`config.mk`:
```
export PLATFORM = asap7
export DESIGN_NAME = wb_arbiter
export DESIGN_NICKNAME = d
export VERILOG_FILES = /design/src/rtl/wb_pkg.sv /design/src/rtl/wb_fifo.sv /design/src/rtl/wb_arbiter.sv
export SDC_FILE = /design/constraint.sdc
export NUM_CORES = 1
export LEC_CHECK = 0
export BUFFER_PORTS_ARGS = -buffer_cell BUFx2_ASAP7_75t_R
export CORE_MARGIN = 2
export CORE_UTILIZATION = 52
export CORNER = BC
export DETAILED_ROUTE_END_ITERATION = 8
export PLACE_DENSITY = 0.84
export RECOVER_POWER = 50
export SYNTH_ARGS = -nofsm -noshare
export SYNTH_HDL_FRONTEND = slang
export SYNTH_SLANG_ARGS = --single-unit
```
`constraint.sdc`:
```
# times in ps, capacitances in fF
create_clock -name clk -period 330 [get_ports clk]
set_input_delay 49.5 -clock clk [delete_from_list [all_inputs] [get_ports clk]]
set_output_delay 49.5 -clock clk [all_outputs]
set_load 10 [all_outputs]
```
`src/rtl/wb_pkg.sv`:
```
// wb_pkg: shared widths, defaults and types for the write-back arbiter.
package wb_pkg;
  localparam int DATA_W = 16;
  localparam int REG_W = 3;
  localparam int DEF_DEPTH = 2;
  localparam int DEF_STARVE_LIMIT = 4;
  typedef struct packed {
    logic [REG_W-1:0]  rd;
    logic [DATA_W-1:0] data;
  } entry_t;
  typedef enum logic [1:0] {GNT_NONE, GNT_PIPE, GNT_FIFO} gnt_e;
endpackage

```
`src/rtl/wb_fifo.sv`:
```
// wb_fifo: synchronous FIFO holding multi-cycle results; head is registered (no bypass).
module wb_fifo import wb_pkg::*; #(
  parameter int DEPTH = DEF_DEPTH
) (
  input  logic              clk,
  input  logic              rst,
  input  logic              push,
  input  logic              pop,
  input  logic [REG_W-1:0]  push_reg,
  input  logic [DATA_W-1:0] push_data,
  output logic              full,
  output logic              empty,
  output logic [REG_W-1:0]  head_reg,
  output logic [DATA_W-1:0] head_data
);
  localparam int AW = $clog2(DEPTH);
  entry_t mem_q [DEPTH];
  logic [AW-1:0] wr_ptr_d, wr_ptr_q, rd_ptr_d, rd_ptr_q;
  logic [AW:0] cnt_d, cnt_q;
  logic push_ok, pop_ok;
  always_comb begin
    full = cnt_q == (AW+1)'(DEPTH);
    empty = cnt_q == '0;
    push_ok = push && !full;
    pop_ok = pop && !empty;
    wr_ptr_d = push_ok ? wr_ptr_q + 1'b1 : wr_ptr_q;
    rd_ptr_d = pop_ok ? rd_ptr_q + 1'b1 : rd_ptr_q;
    cnt_d = cnt_q + (AW+1)'(push_ok) - (AW+1)'(pop_ok);
    head_reg = mem_q[rd_ptr_q].rd;
    head_data = mem_q[rd_ptr_q].data;
  end
  always_ff @(posedge clk) begin
    if (!rst) begin
      wr_ptr_q <= '0;
      rd_ptr_q <= '0;
      cnt_q <= '0;
    end else begin
      wr_ptr_q <= wr_ptr_d;
      rd_ptr_q <= rd_ptr_d;
      cnt_q <= cnt_d;
    end
  end
  always_ff @(posedge clk) begin
    if (push_ok) mem_q[wr_ptr_q] <= '{rd: push_reg, data: push_data};
  end
endmodule

```
`src/rtl/wb_arbiter.sv`:
```
// wb_arbiter: shares the register-file write port between the pipeline WB stage
// and queued multi-cycle results, with a starvation override for the queue head.
module wb_arbiter import wb_pkg::*; #(
  parameter int DEPTH = DEF_DEPTH,
  parameter int STARVE_LIMIT = DEF_STARVE_LIMIT
) (
  input  logic              clk,
  input  logic              rst,
  input  logic              pipe_valid,
  input  logic [REG_W-1:0]  pipe_reg,
  input  logic [DATA_W-1:0] pipe_data,
  output logic              pipe_stall,
  input  logic              mc_valid,
  input  logic [REG_W-1:0]  mc_reg,
  input  logic [DATA_W-1:0] mc_data,
  output logic              mc_ready,
  output logic              rf_wr_en,
  output logic [REG_W-1:0]  rf_wr_reg,
  output logic [DATA_W-1:0] rf_wr_data,
  output logic              err
);
  localparam int SW = $clog2(STARVE_LIMIT + 1);
  localparam logic [SW-1:0] S_MAX = SW'(STARVE_LIMIT);
  logic full, empty;
  logic [REG_W-1:0] head_reg;
  logic [DATA_W-1:0] head_data;
  gnt_e gnt;
  logic [SW-1:0] starve_d, starve_q;
  logic rf_wr_en_d, rf_wr_en_q, err_d, err_q, stall_d, stall_q;
  logic [REG_W-1:0] rf_wr_reg_d, rf_wr_reg_q, held_reg_d, held_reg_q;
  logic [DATA_W-1:0] rf_wr_data_d, rf_wr_data_q, held_data_d, held_data_q;
  wb_fifo #(.DEPTH(DEPTH)) u_fifo (
    .clk       (clk),
    .rst       (rst),
    .push      (mc_valid && mc_ready),
    .pop       (gnt == GNT_FIFO),
    .push_reg  (mc_reg),
    .push_data (mc_data),
    .full      (full),
    .empty     (empty),
    .head_reg  (head_reg),
    .head_data (head_data)
  );
  always_comb begin
    // The queue wins over a valid pipe only once its head has waited the limit.
    gnt = !rst ? GNT_NONE
        : (!empty && (starve_q == S_MAX || !pipe_valid)) ? GNT_FIFO
        : pipe_valid ? GNT_PIPE : GNT_NONE;
    mc_ready = rst && !full;
    pipe_stall = pipe_valid && gnt == GNT_FIFO;
    starve_d = (empty || gnt == GNT_FIFO) ? '0 : (starve_q == S_MAX) ? starve_q : starve_q + 1'b1;
    rf_wr_en_d = gnt != GNT_NONE;
    rf_wr_reg_d = gnt == GNT_FIFO ? head_reg : gnt == GNT_PIPE ? pipe_reg : rf_wr_reg_q;
    rf_wr_data_d = gnt == GNT_FIFO ? head_data : gnt == GNT_PIPE ? pipe_data : rf_wr_data_q;
    stall_d = pipe_stall;
    held_reg_d = pipe_reg;
    held_data_d = pipe_data;
    err_d = err_q || (stall_q && (!pipe_valid || pipe_reg != held_reg_q || pipe_data != held_data_q));
  end
  always_ff @(posedge clk) begin
    if (!rst) begin
      starve_q <= '0;
      rf_wr_en_q <= 1'b0;
      rf_wr_reg_q <= '0;
      rf_wr_data_q <= '0;
      stall_q <= 1'b0;
      held_reg_q <= '0;
      held_data_q <= '0;
      err_q <= 1'b0;
    end else begin
      starve_q <= starve_d;
      rf_wr_en_q <= rf_wr_en_d;
      rf_wr_reg_q <= rf_wr_reg_d;
      rf_wr_data_q <= rf_wr_data_d;
      stall_q <= stall_d;
      held_reg_q <= held_reg_d;
      held_data_q <= held_data_d;
      err_q <= err_d;
    end
  end
  always_comb begin
    rf_wr_en = rf_wr_en_q;
    rf_wr_reg = rf_wr_reg_q;
    rf_wr_data = rf_wr_data_q;
    err = err_q;
  end
endmodule

```
* Word-level counts from Yosys, hierarchy flattened
Memory sizes are Yosys's and may differ from the RTL's. A register that Yosys moved wholly into a read port is not among the register bits. Index checks and enable logic that the tools add are counted.
Word-level totals: flip-flop bits (word level) 48, memory bits (writable) 38, output and inout port bits 23, logic and storage cells 54, bits of input ports 42, memories 1
Memories:
- u_fifo.mem_q | depth 2, bits a word 19, rd ports 1, clocked after Yosys merged registers in 1, wr ports 1, RTL line wb_fifo.sv:17 | entry_t mem_q [DEPTH];
Cells by class: muxes and demuxes 11, reduce and logical (&&, ||, !) cells 19, eq/ne operators 6, $add $sub $neg 5, bitwise logic cells 1
Operator list (count):
- two-way mux 16 bit | 2
- inequality test 16 bit | 1
- logical AND 1 bit | 7
- two-way mux 3 bit | 2
- logical OR 1 bit | 5
- two-way mux 1 bit | 5
- == test 2 bit, second input constant | 2
- two-way mux 2 bit | 2
- nonzero test 2 bit | 2
- adder 3 x 1 -> 3 bit, second input constant | 1
- == test 3 bit, second input constant | 1
- zero test 1 bit | 3
- inequality test 3 bit | 1
- adder 1 bit, second input constant | 2
- adder 2 x 1 -> 2 bit | 1
- == test 2 x 1 -> 1 bit, second input constant | 1
- zero test 2 bit | 1
- OR reduction 2 bit | 1
- subtractor 2 x 1 -> 2 bit | 1
- NOT 1 bit | 1

* Depth between registers and ports, before layout
Gate-level depths: netlist of the first run.
word-level depth 9, depth in mapped cells 8, gate-level depth less buffers 6

* By module
From an unflattened synthesis of the first run, not the netlist that was laid out.
Unflattened totals: cell total of the unflattened synthesis 448, area, all modules 58.816 um2
By module, submodules not included:
- wb_arbiter | area an instance 31.405 um2, cells each 234, instances 1, seq. area each 12.830 um2
- wb_fifo | area an instance 27.410 um2, cells each 214, instances 1, seq. area each 12.539 um2

* Least setup slack after synthesis of the first run
Ideal clock, no wire load.
path type input to output, start input pipe_valid, end output pipe_stall, cell stages on the path 4, required time 280.5 ps, arrival 153.8 ps, buffers on the path 2, setup slack 126.7 ps, cell sequence BUFx2 -> OAI21x1 -> BUFx2 -> AND3x1
On the way: cells in the longest elaborated chain, start to end 7, elaborated cells between the ends (all ways) 8, classes of those cells 1 x eq/ne; 3 x mux; 4 x reduce/logical
RTL lines:
- start: declaration | RTL line wb_arbiter.sv:9 | input logic pipe_valid,
- zero test 1 bit | RTL line wb_arbiter.sv:47 | : (!empty && (starve_q == S_MAX || !pipe_valid)) ? GNT_FIFO
- logical OR 1 bit | RTL line wb_arbiter.sv:47
- logical AND 1 bit | RTL line wb_arbiter.sv:47
- two-way mux 2 bit | RTL line wb_arbiter.sv:47
- two-way mux 2 bit | RTL line wb_arbiter.sv:46 | gnt = !rst ? GNT_NONE
- == test 2 bit | RTL line wb_arbiter.sv:50 | pipe_stall = pipe_valid && gnt == GNT_FIFO;
- logical AND 1 bit * | RTL line wb_arbiter.sv:50
- end: declaration | RTL line wb_arbiter.sv:12 | output logic pipe_stall,
Every way passes the cells marked *; elsewhere a longest branch is shown, timed or not.

* Worst setup path after layout of the first run
start register starve_q[1], end output pipe_stall
On the way: cells in the longest elaborated chain, start to end 7
RTL lines:
- start: declaration | RTL line wb_arbiter.sv:28 | logic [SW-1:0] starve_d, starve_q;
- start signal: assignment | RTL line wb_arbiter.sv:71 | starve_q <= starve_d;
- == test 3 bit | RTL line wb_arbiter.sv:47
- logical OR 1 bit | RTL line wb_arbiter.sv:47
- logical AND 1 bit | RTL line wb_arbiter.sv:47
- two-way mux 2 bit | RTL line wb_arbiter.sv:47
- two-way mux 2 bit | RTL line wb_arbiter.sv:46
- == test 2 bit | RTL line wb_arbiter.sv:50
- logical AND 1 bit | RTL line wb_arbiter.sv:50
Every way passes these cells.

==> results of run 1 <==
[critical path, stage by stage (launching register included)]
cell,delay [ps]
DFFHQNx1,51
NAND2x1,15
OAI21x1,56
AND3x1,30
BUFx2,26
[through the flow]
stage               worst slack [ps]  total power, mW  utilization  hold slack, ps
finish                          52.5             1.11        0.593            13.8
global route                    41.8             1.14        0.593            12.4
CTS                             49.5             1.12        0.594            14.0
detailed placement              77.5            0.837        0.575            44.9
global placement                82.9            0.832        0.575            44.9
floorplan                        127            0.792            -            43.8
[logic make-up after synthesis]
logic type | count (synthesis) | share of synthesized area
XOR/XNOR | 14 | 0.0374
AND/OR/NAND/NOR | 109 | 0.162
AO/OA/AOI/OAI | 153 | 0.289
buffers and inverters | 86 | 0.0890
flip-flops | 87 | 0.423
[power groups by stage]
stage / logic (mW) / registers (mW) / clock network [mW]
finish: 0.306 / 0.516 / 0.293
detailed placement: 0.306 / 0.531 / 0
global placement: 0.302 / 0.530 / 0
CTS: 0.307 / 0.516 / 0.294
global route: 0.319 / 0.518 / 0.306
floorplan: 0.264 / 0.528 / 0
[synthesized netlist by cell type]
cell	n
AND2x2	22
AND2x4	1
AND3x1	48
AND4x1	1
AO21x1	66
AO21x2	1
AO222x2	1
AOI21x1	15
BUFx2	20
BUFx3	8
BUFx4f	1
BUFx6f	5
DFFHQNx1	87
INVx1	50
INVx3	2
NAND2x1	21
NOR2x1	8
OA211x2	4
OA21x2	43
OA31x2	19
OAI21x1	2
OAI22x1	2
OR2x2	1
OR3x1	2
OR4x1	4
OR5x1	1
XNOR2x2	13
XOR2x2	1
[layer usage]
layer	GRT usage	wire length [um]
M2	0.124	393
M3	0.133	569
M4	0.0242	110
M5	0.0280	68
M7	0	0
M6	0	0
[final cells by class]
class	instances	area [sq um]
clock buffer	16	2.13
inverter	52	2.30
multi-input combinational	276	29.3
sequential	87	25.4
timing repair buffer	69	5.09
fill	574	45.6
tap	78	2.27
[worst min path at each step]
stage	startpoint	end	cells past startpoint
finish	mc_data[1]	u_fifo.mem_q[0][1]	2
global route	mc_data[1]	u_fifo.mem_q[0][1]	2
CTS	mc_data[9]	u_fifo.mem_q[0][9]	2
detailed placement	u_fifo.mem_q[1][6]	u_fifo.mem_q[1][6]	2
global placement	u_fifo.mem_q[1][12]	u_fifo.mem_q[1][12]	2
floorplan	u_fifo.mem_q[0][15]	u_fifo.mem_q[0][15]	2
==> out/metrics.cfg, run 1 <==
[flow_run]
maxCapViolations=0

[power]
seqPwrFrac=0.463
clkPwrFrac=0.263
p_sw_uw=330
power_density_mw_per_mm2=16800
swShare=0.296
p_int_uw=784
combPwrFrac=0.275
ir_drop_v=0.00721
leakage_nw=37.5

[critical_path]
endpoint=pipe_stall
worst_setup_path_start_kind=flop
worst-path-max-fanout=25
reg2regPathDepth=5
r2r-end=rf_wr_data[14]
worstSetupPathType=flop to output port
worstPathRequired_ps=281
worstReg2RegStart=u_fifo.cnt_q[0]
cp-startpoint=starve_q[1]
rrSetupSlack_ps=64
arrival_ps=228
crit_path_end_kind=output port

[cts]
cts.clk_slew.worst_paths_ps=20
cts_tree=done
clk_latency_ps=48
htreeDepth=3
cts_resized=0
post-cts-setup-buffers=0
holdBufCountCts=0
ctsRootBufferMaster=BUFx4
numCtsBuffers=9
numClockSinks=87
clk_path_buf_depth=2

[timing]
worst_pin_slew_ps=130
slew_violations=0
period_share=0.841
finalSetupTns_ps=0
layout_min_cycle_time_ps=278
fmax_ghz=3.60
rsz0062_at_grt=false
setup_viol=0
hold_viol=0
finClkSkew_ps=3.52
timing.slew.headroom=0.593

[final_layout]
drive_gt1_frac=0.384
instances_no_fill=578
antenna_cells=0
stdcell_area_sq_um=66.4
syn2layout_area_growth_pct=10.8
finalNetCount=537
final_cell_mix=87 x DFFHQNx1, 66 x AO21x1, 66 x BUFx2
largest_register_ffs=38
largest-register=u_fifo.mem_q
final_common_cell=DFFHQNx1

[route]
first_pass_iters=4
wirelength_um=1140
first_iter_violations=56
antenna_left=0
routedWlPerCell_um=1.97
drc=0
viasPerCell=6.82
dr_total_vias=3941

[logic_synthesis]
yosys_warnings=1
netlist_instances=449
synth-seq-cells=87
ys_seq_area_frac=0.423
netlist.area_leader.share=0.423
synth_area_per_cell_sq_um=0.134
ys_top_cells_by_area=DFFHQNx1 42%, AO21x1 9.6%, OA21x2 7.3%
yosysUniqueCellTypes=28
yosys.area.top_type=DFFHQNx1
synthesis.area_sq_um=60.0
syn_nets=491

[min_path]
worstHoldPathType=input port to flop

[grt]
gr-total-overflow=0
grt_pass1_vias=3747
track_usage=0.0636
grt_max_degree=42
grt_pass1_wl_um=1790

[floorplanning]
rows=39
die_width_um=14.7
core-area_sq_um=112
die_h_um=14.7
ios=65
die_area_sq_um=217
initial_core_util=0.535

[placement]
dp_cells=562
placed_area_sq_um=64.4
place_congestion=0.540
port_buffers=64
place_hpwl_um=864

[run_status]
outcome=complete, no violations

No activity file was read; power rests on OpenSTA's default activity.
==> run 2, diff against run 1 <==
==> constraint.sdc (replaced) <==
# times in ps, capacitances in fF
create_clock -name clk -period 291 [get_ports clk]
set_input_delay 43.65 -clock clk [delete_from_list [all_inputs] [get_ports clk]]
set_output_delay 43.65 -clock clk [all_outputs]
set_load 10 [all_outputs]
==> run 2 against run 1 <==
  * Routed wire length decreased by 0.53%
  * Largest power group unchanged
  * Largest cell class unchanged
  * Final cell count increased by 0.35%
  * Non-clock buffer count increased by 2
  * Register-to-register slack got worse by 7 ps
  * Critical endpoint is now u_fifo.mem_q[0][12]
  * Global-route usage about the same
  * Clock power increased by 6%
==> out/metrics.cfg, run 2 (synthesized netlist as in run 1, its figures left out) <==
[critical_path]
worstSetupPathType=flop to flop
reg2regPathDepth=5
arrival_ps=274
worst-path-max-fanout=41
worstReg2RegStart=u_fifo.cnt_q[0]
crit_path_end_kind=flop
worst_setup_path_start_kind=flop
worstPathRequired_ps=331
cp-startpoint=u_fifo.cnt_q[0]

[power]
ir_drop_v=0.00609
p_int_uw=871
combPwrFrac=0.279
power_density_mw_per_mm2=18700
seqPwrFrac=0.470
p_sw_uw=374
clkPwrFrac=0.251
swShare=0.300
leakage_nw=37.4

[route]
first_iter_violations=53
viasPerCell=6.80
dr_total_vias=3946
first_pass_iters=4
route.m4.wl_um=105
drc=0
dr_wl_m3_um=562
antenna_left=0
wl_m2_um=397
routedWlPerCell_um=1.96
wirelength_um=1140

[final_layout]
syn2layout_area_growth_pct=10.7
largest-register=u_fifo.mem_q
fillerInstances=561
drive_gt1_frac=0.388
final_cell_mix=87 x DFFHQNx1, 70 x BUFx2, 66 x AO21x1
antenna_cells=0
finalNetCount=539
largest_register_ffs=38
seqCellArea_sq_um=25.4
final_common_cell=DFFHQNx1
instances_no_fill=580
multiInputGateArea_sq_um=29.3

[timing]
worst_pin_slew_ps=145
layout_min_cycle_time_ps=234
fmax_ghz=4.28
rsz0062_at_grt=false
finalSetupTns_ps=0
hold_viol=0
setup_viol=0
slew_violations=0
period_share=0.803
timing.slew.headroom=0.547
finClkSkew_ps=2.57

[floorplanning]
rows=39
ios=65
die_h_um=14.7
die_width_um=14.7
initial_core_util=0.535
core-area_sq_um=112
die_area_sq_um=217

[placement]
place_congestion=0.541
dp_cells=564
place_hpwl_um=832
port_buffers=64

[grt]
grt_pass1_vias=3654
track_usage=0.0639
grt_pass1_wl_um=1780
gr-total-overflow=0
grt_max_degree=45

[cts]
numCtsBuffers=9
clk_latency_ps=48
htreeDepth=3
ctsRootBufferMaster=BUFx4
cts_tree=done
post-cts-setup-buffers=0
numClockSinks=87
cts_resized=0
cts.clk_slew.worst_paths_ps=18
clk_path_buf_depth=2
holdBufCountCts=0

[min_path]
holdPathStages=2
min_from=mc_data[3]
worstHoldPathType=input port to flop

[flow_run]
maxCapViolations=0

[run_status]
outcome=complete, no violations

run 2: path summary, 6_finish.rpt:
path                    endpoint  slack, ps
max          u_fifo.mem_q[0][12]         57
min           u_fifo.mem_q[0][3]          9
max reg2reg  u_fifo.mem_q[0][12]         57
min reg2reg  u_fifo.mem_q[0][15]         45
run 2: cell type report:
type,count,share of cell area
multi-input cells,276,0.441
repair buffers,71,0.0786
clock buffers,15,0.0283
well taps,78,0.0342
clock inverters,1,0.00110
flip-flops and latches,87,0.382
inverters,52,0.0351
run 2: stage by stage:
step	hold slack, ps	worst slack [ps]	cell area (sq um)	util	power, mW
after floorplan	43.8	94.4	60.0	-	0.898
after global placement	44.7	53.0	64.5	0.576	0.945
after detailed placement	44.7	50.1	64.5	0.576	0.949
after CTS	8.08	64.5	66.5	0.594	1.25
after global routing	5.85	51.7	66.4	0.593	1.28
final	8.96	57.2	66.4	0.593	1.25
run 2: power by group through the flow:
stage	clock network [mW]	logic, mW	registers [mW]
4_1_cts	0.313	0.349	0.586
3_3_place_gp	0	0.344	0.601
5_1_grt	0.327	0.361	0.588
3_5_place_dp	0	0.347	0.602
2_1_floorplan	0	0.299	0.599
6_report	0.312	0.347	0.586
run 2: critical path: stages (launching register included):
cell	delay, ps
DFFHQNx1	52
INVx1	16
OA211x2	24
BUFx2	58
AND2x4	37
AO21x1	17
run 2: per-layer routing:
metal / GRT usage / part of all wire
M4: 0.0222 / 0.093
M7: 0 / 0
M6: 0 / 0
M5: 0.0323 / 0.061
M3: 0.127 / 0.50
M2: 0.132 / 0.35
==> run 3, diff against run 2 <==
--- a/config.mk
+++ b/config.mk
@@ -10,7 +10,7 @@
 export CORE_UTILIZATION = 52
 export CORNER = BC
 export DETAILED_ROUTE_END_ITERATION = 8
-export PLACE_DENSITY = 0.84
+export PLACE_DENSITY = 0.87
 export RECOVER_POWER = 50
 export SYNTH_ARGS = -nofsm -noshare
 export SYNTH_HDL_FRONTEND = slang
==> constraint.sdc (replaced) <==
# times in ps, capacitances in fF
create_clock -name clk -period 214 [get_ports clk]
set_input_delay 32.1 -clock clk [delete_from_list [all_inputs] [get_ports clk]]
set_output_delay 32.1 -clock clk [all_outputs]
set_load 10 [all_outputs]
==> run 3 against run 2 <==
  * Worst hold slack lost 4.8 ps
  * Via count is 6.1% higher
  * First-iteration DRC count increased by 85%
  * Count of clock-buffer cells in the layout down 1
  * Utilization grew 2.7 points
==> out/metrics.cfg, run 3 (synthesized netlist as in run 1, its figures left out) <==
[critical_path]
rrSetupSlack_ps=7
arrival_ps=247
crit_path_end_kind=flop
worst_setup_path_start_kind=flop
worstReg2RegStart=u_fifo.cnt_q[1]
reg2regPathDepth=6
worstSetupPathType=flop to flop
r2r-end=rf_wr_data[14]
worst-path-max-fanout=20
worstPathRequired_ps=254

[grt]
grt_pass1_wl_um=1900
grt_max_degree=42
grt_pass1_vias=4035
track_usage=0.0671
gr-total-overflow=0

[floorplanning]
initial_core_util=0.535
rows=39
ios=65
die_width_um=14.7
die_h_um=14.7
die_area_sq_um=217
core-area_sq_um=112

[final_layout]
finalCoreUtilization=0.620
largest_register_ffs=38
antenna_cells=0
stdcell_area_sq_um=69.4
drive_gt1_frac=0.438
largest-register=u_fifo.mem_q
syn2layout_area_growth_pct=15.8
finalNetCount=581
final_common_cell=BUFx2
final_cell_mix=104 x BUFx2, 85 x DFFHQNx1, 66 x AO21x1
fillerInstances=521

[power]
leakage_nw=39.6
power_density_mw_per_mm2=24000
ir_drop_v=0.0118

[timing]
hold_viol=0
fmax_ghz=4.83
period_share=0.968
worst_pin_slew_ps=113
setup_viol=0
layout_min_cycle_time_ps=207
finClkSkew_ps=3.26
timing.slew.headroom=0.647
fin_hold_ws_ps=4.13
rsz0062_at_grt=false
finalSetupTns_ps=0
slew_violations=0

[route]
wirelength_um=1200
dr_total_vias=4188
routed.top_layer=M5
viasPerCell=6.73
first_pass_iters=3
route.m4.wl_um=98
antenna_left=0
first_iter_violations=98
drc=0
wl_m2_um=411
routedWlPerCell_um=1.92
dr_wl_m3_um=626

[run_status]
outcome=complete, no violations

[cts]
clk_latency_ps=48
htreeDepth=3
ctsRootBufferMaster=BUFx4
cts_tree=done
clk_path_buf_depth=2
numCtsBuffers=9
cts.clk_slew.worst_paths_ps=19
numClockSinks=87

[min_path]
min_from=rst
worstHoldPathType=input port to flop
min_to=u_fifo.cnt_q[0]
holdPathStages=2

[placement]
place_congestion=0.528
port_buffers=64
place_hpwl_um=860
placed_area_sq_um=65.0

[flow_run]
maxCapViolations=0

==> run 3: worst max path at each step <==
stage                     cells past startpoint  slack (ps)                  to            start
after CTS                                     4         0.1          pipe_stall  u_fifo.cnt_q[1]
after global placement                        6          41        rf_wr_reg[0]              rst
final                                         6           7      rf_wr_data[14]  u_fifo.cnt_q[1]
after detailed placement                      5          37  u_fifo.mem_q[0][4]  u_fifo.cnt_q[0]
after global routing                          6           1        rf_wr_reg[0]  u_fifo.cnt_q[1]
after floorplan                               4          29          pipe_stall      starve_q[0]
==> run 3: area by class of cell <==
| class | count | area (sq um) | share of cell area |
|---|---|---|---|
| multi-input cells | 276 | 29.3 | 0.422 |
| well taps | 78 | 2.27 | 0.0328 |
| inverters | 52 | 2.30 | 0.0332 |
| clock buffers | 14 | 1.53 | 0.0220 |
| repair buffers | 113 | 8.46 | 0.122 |
| clock inverters | 2 | 0.146 | 0.00210 |
| flip-flops and latches | 87 | 25.4 | 0.366 |
==> run 3: report_power, final <==
part	leakage (nW)	internal (mW)	switching (mW)
sequential	13.8	0.750	0.0458
combinational	24.6	0.231	0.263
clock	1.27	0.171	0.208
==> run 3: what timing repair did <==
action / 4_1_cts / 5_1_grt
endpoints found under the setup margin: 1 / 2
endpoints found under the hold margin: 35 / 1
gates resized for setup: 2 / 3
hold buffers: 35 / 1
setup buffers: 2 / 0
==> run 3: metal layers <==
metal	up-vias	global-route usage
M7	-	0
M6	0	0
M5	0	0.0254
M4	53	0.0198
M3	210	0.147
M2	2237	0.132
M1	1688	-
==> run 3: worst max-delay path: stages (launching register included) <==
cell and delay [ps]:
DFFHQNx2 48, BUFx3 19, AO21x2 19, OA21x2 18, INVx1 47, AO21x1 22, OA31x2 21
==> run 3: stage by stage <==
stage	std cells	power, mW	setup WS, ps
finish	622	1.67	6.79
global route	622	1.71	1.45
CTS	621	1.67	0.143
detailed placement	568	1.29	37.1
global placement	568	1.29	41.4
floorplan	449	1.22	29.0
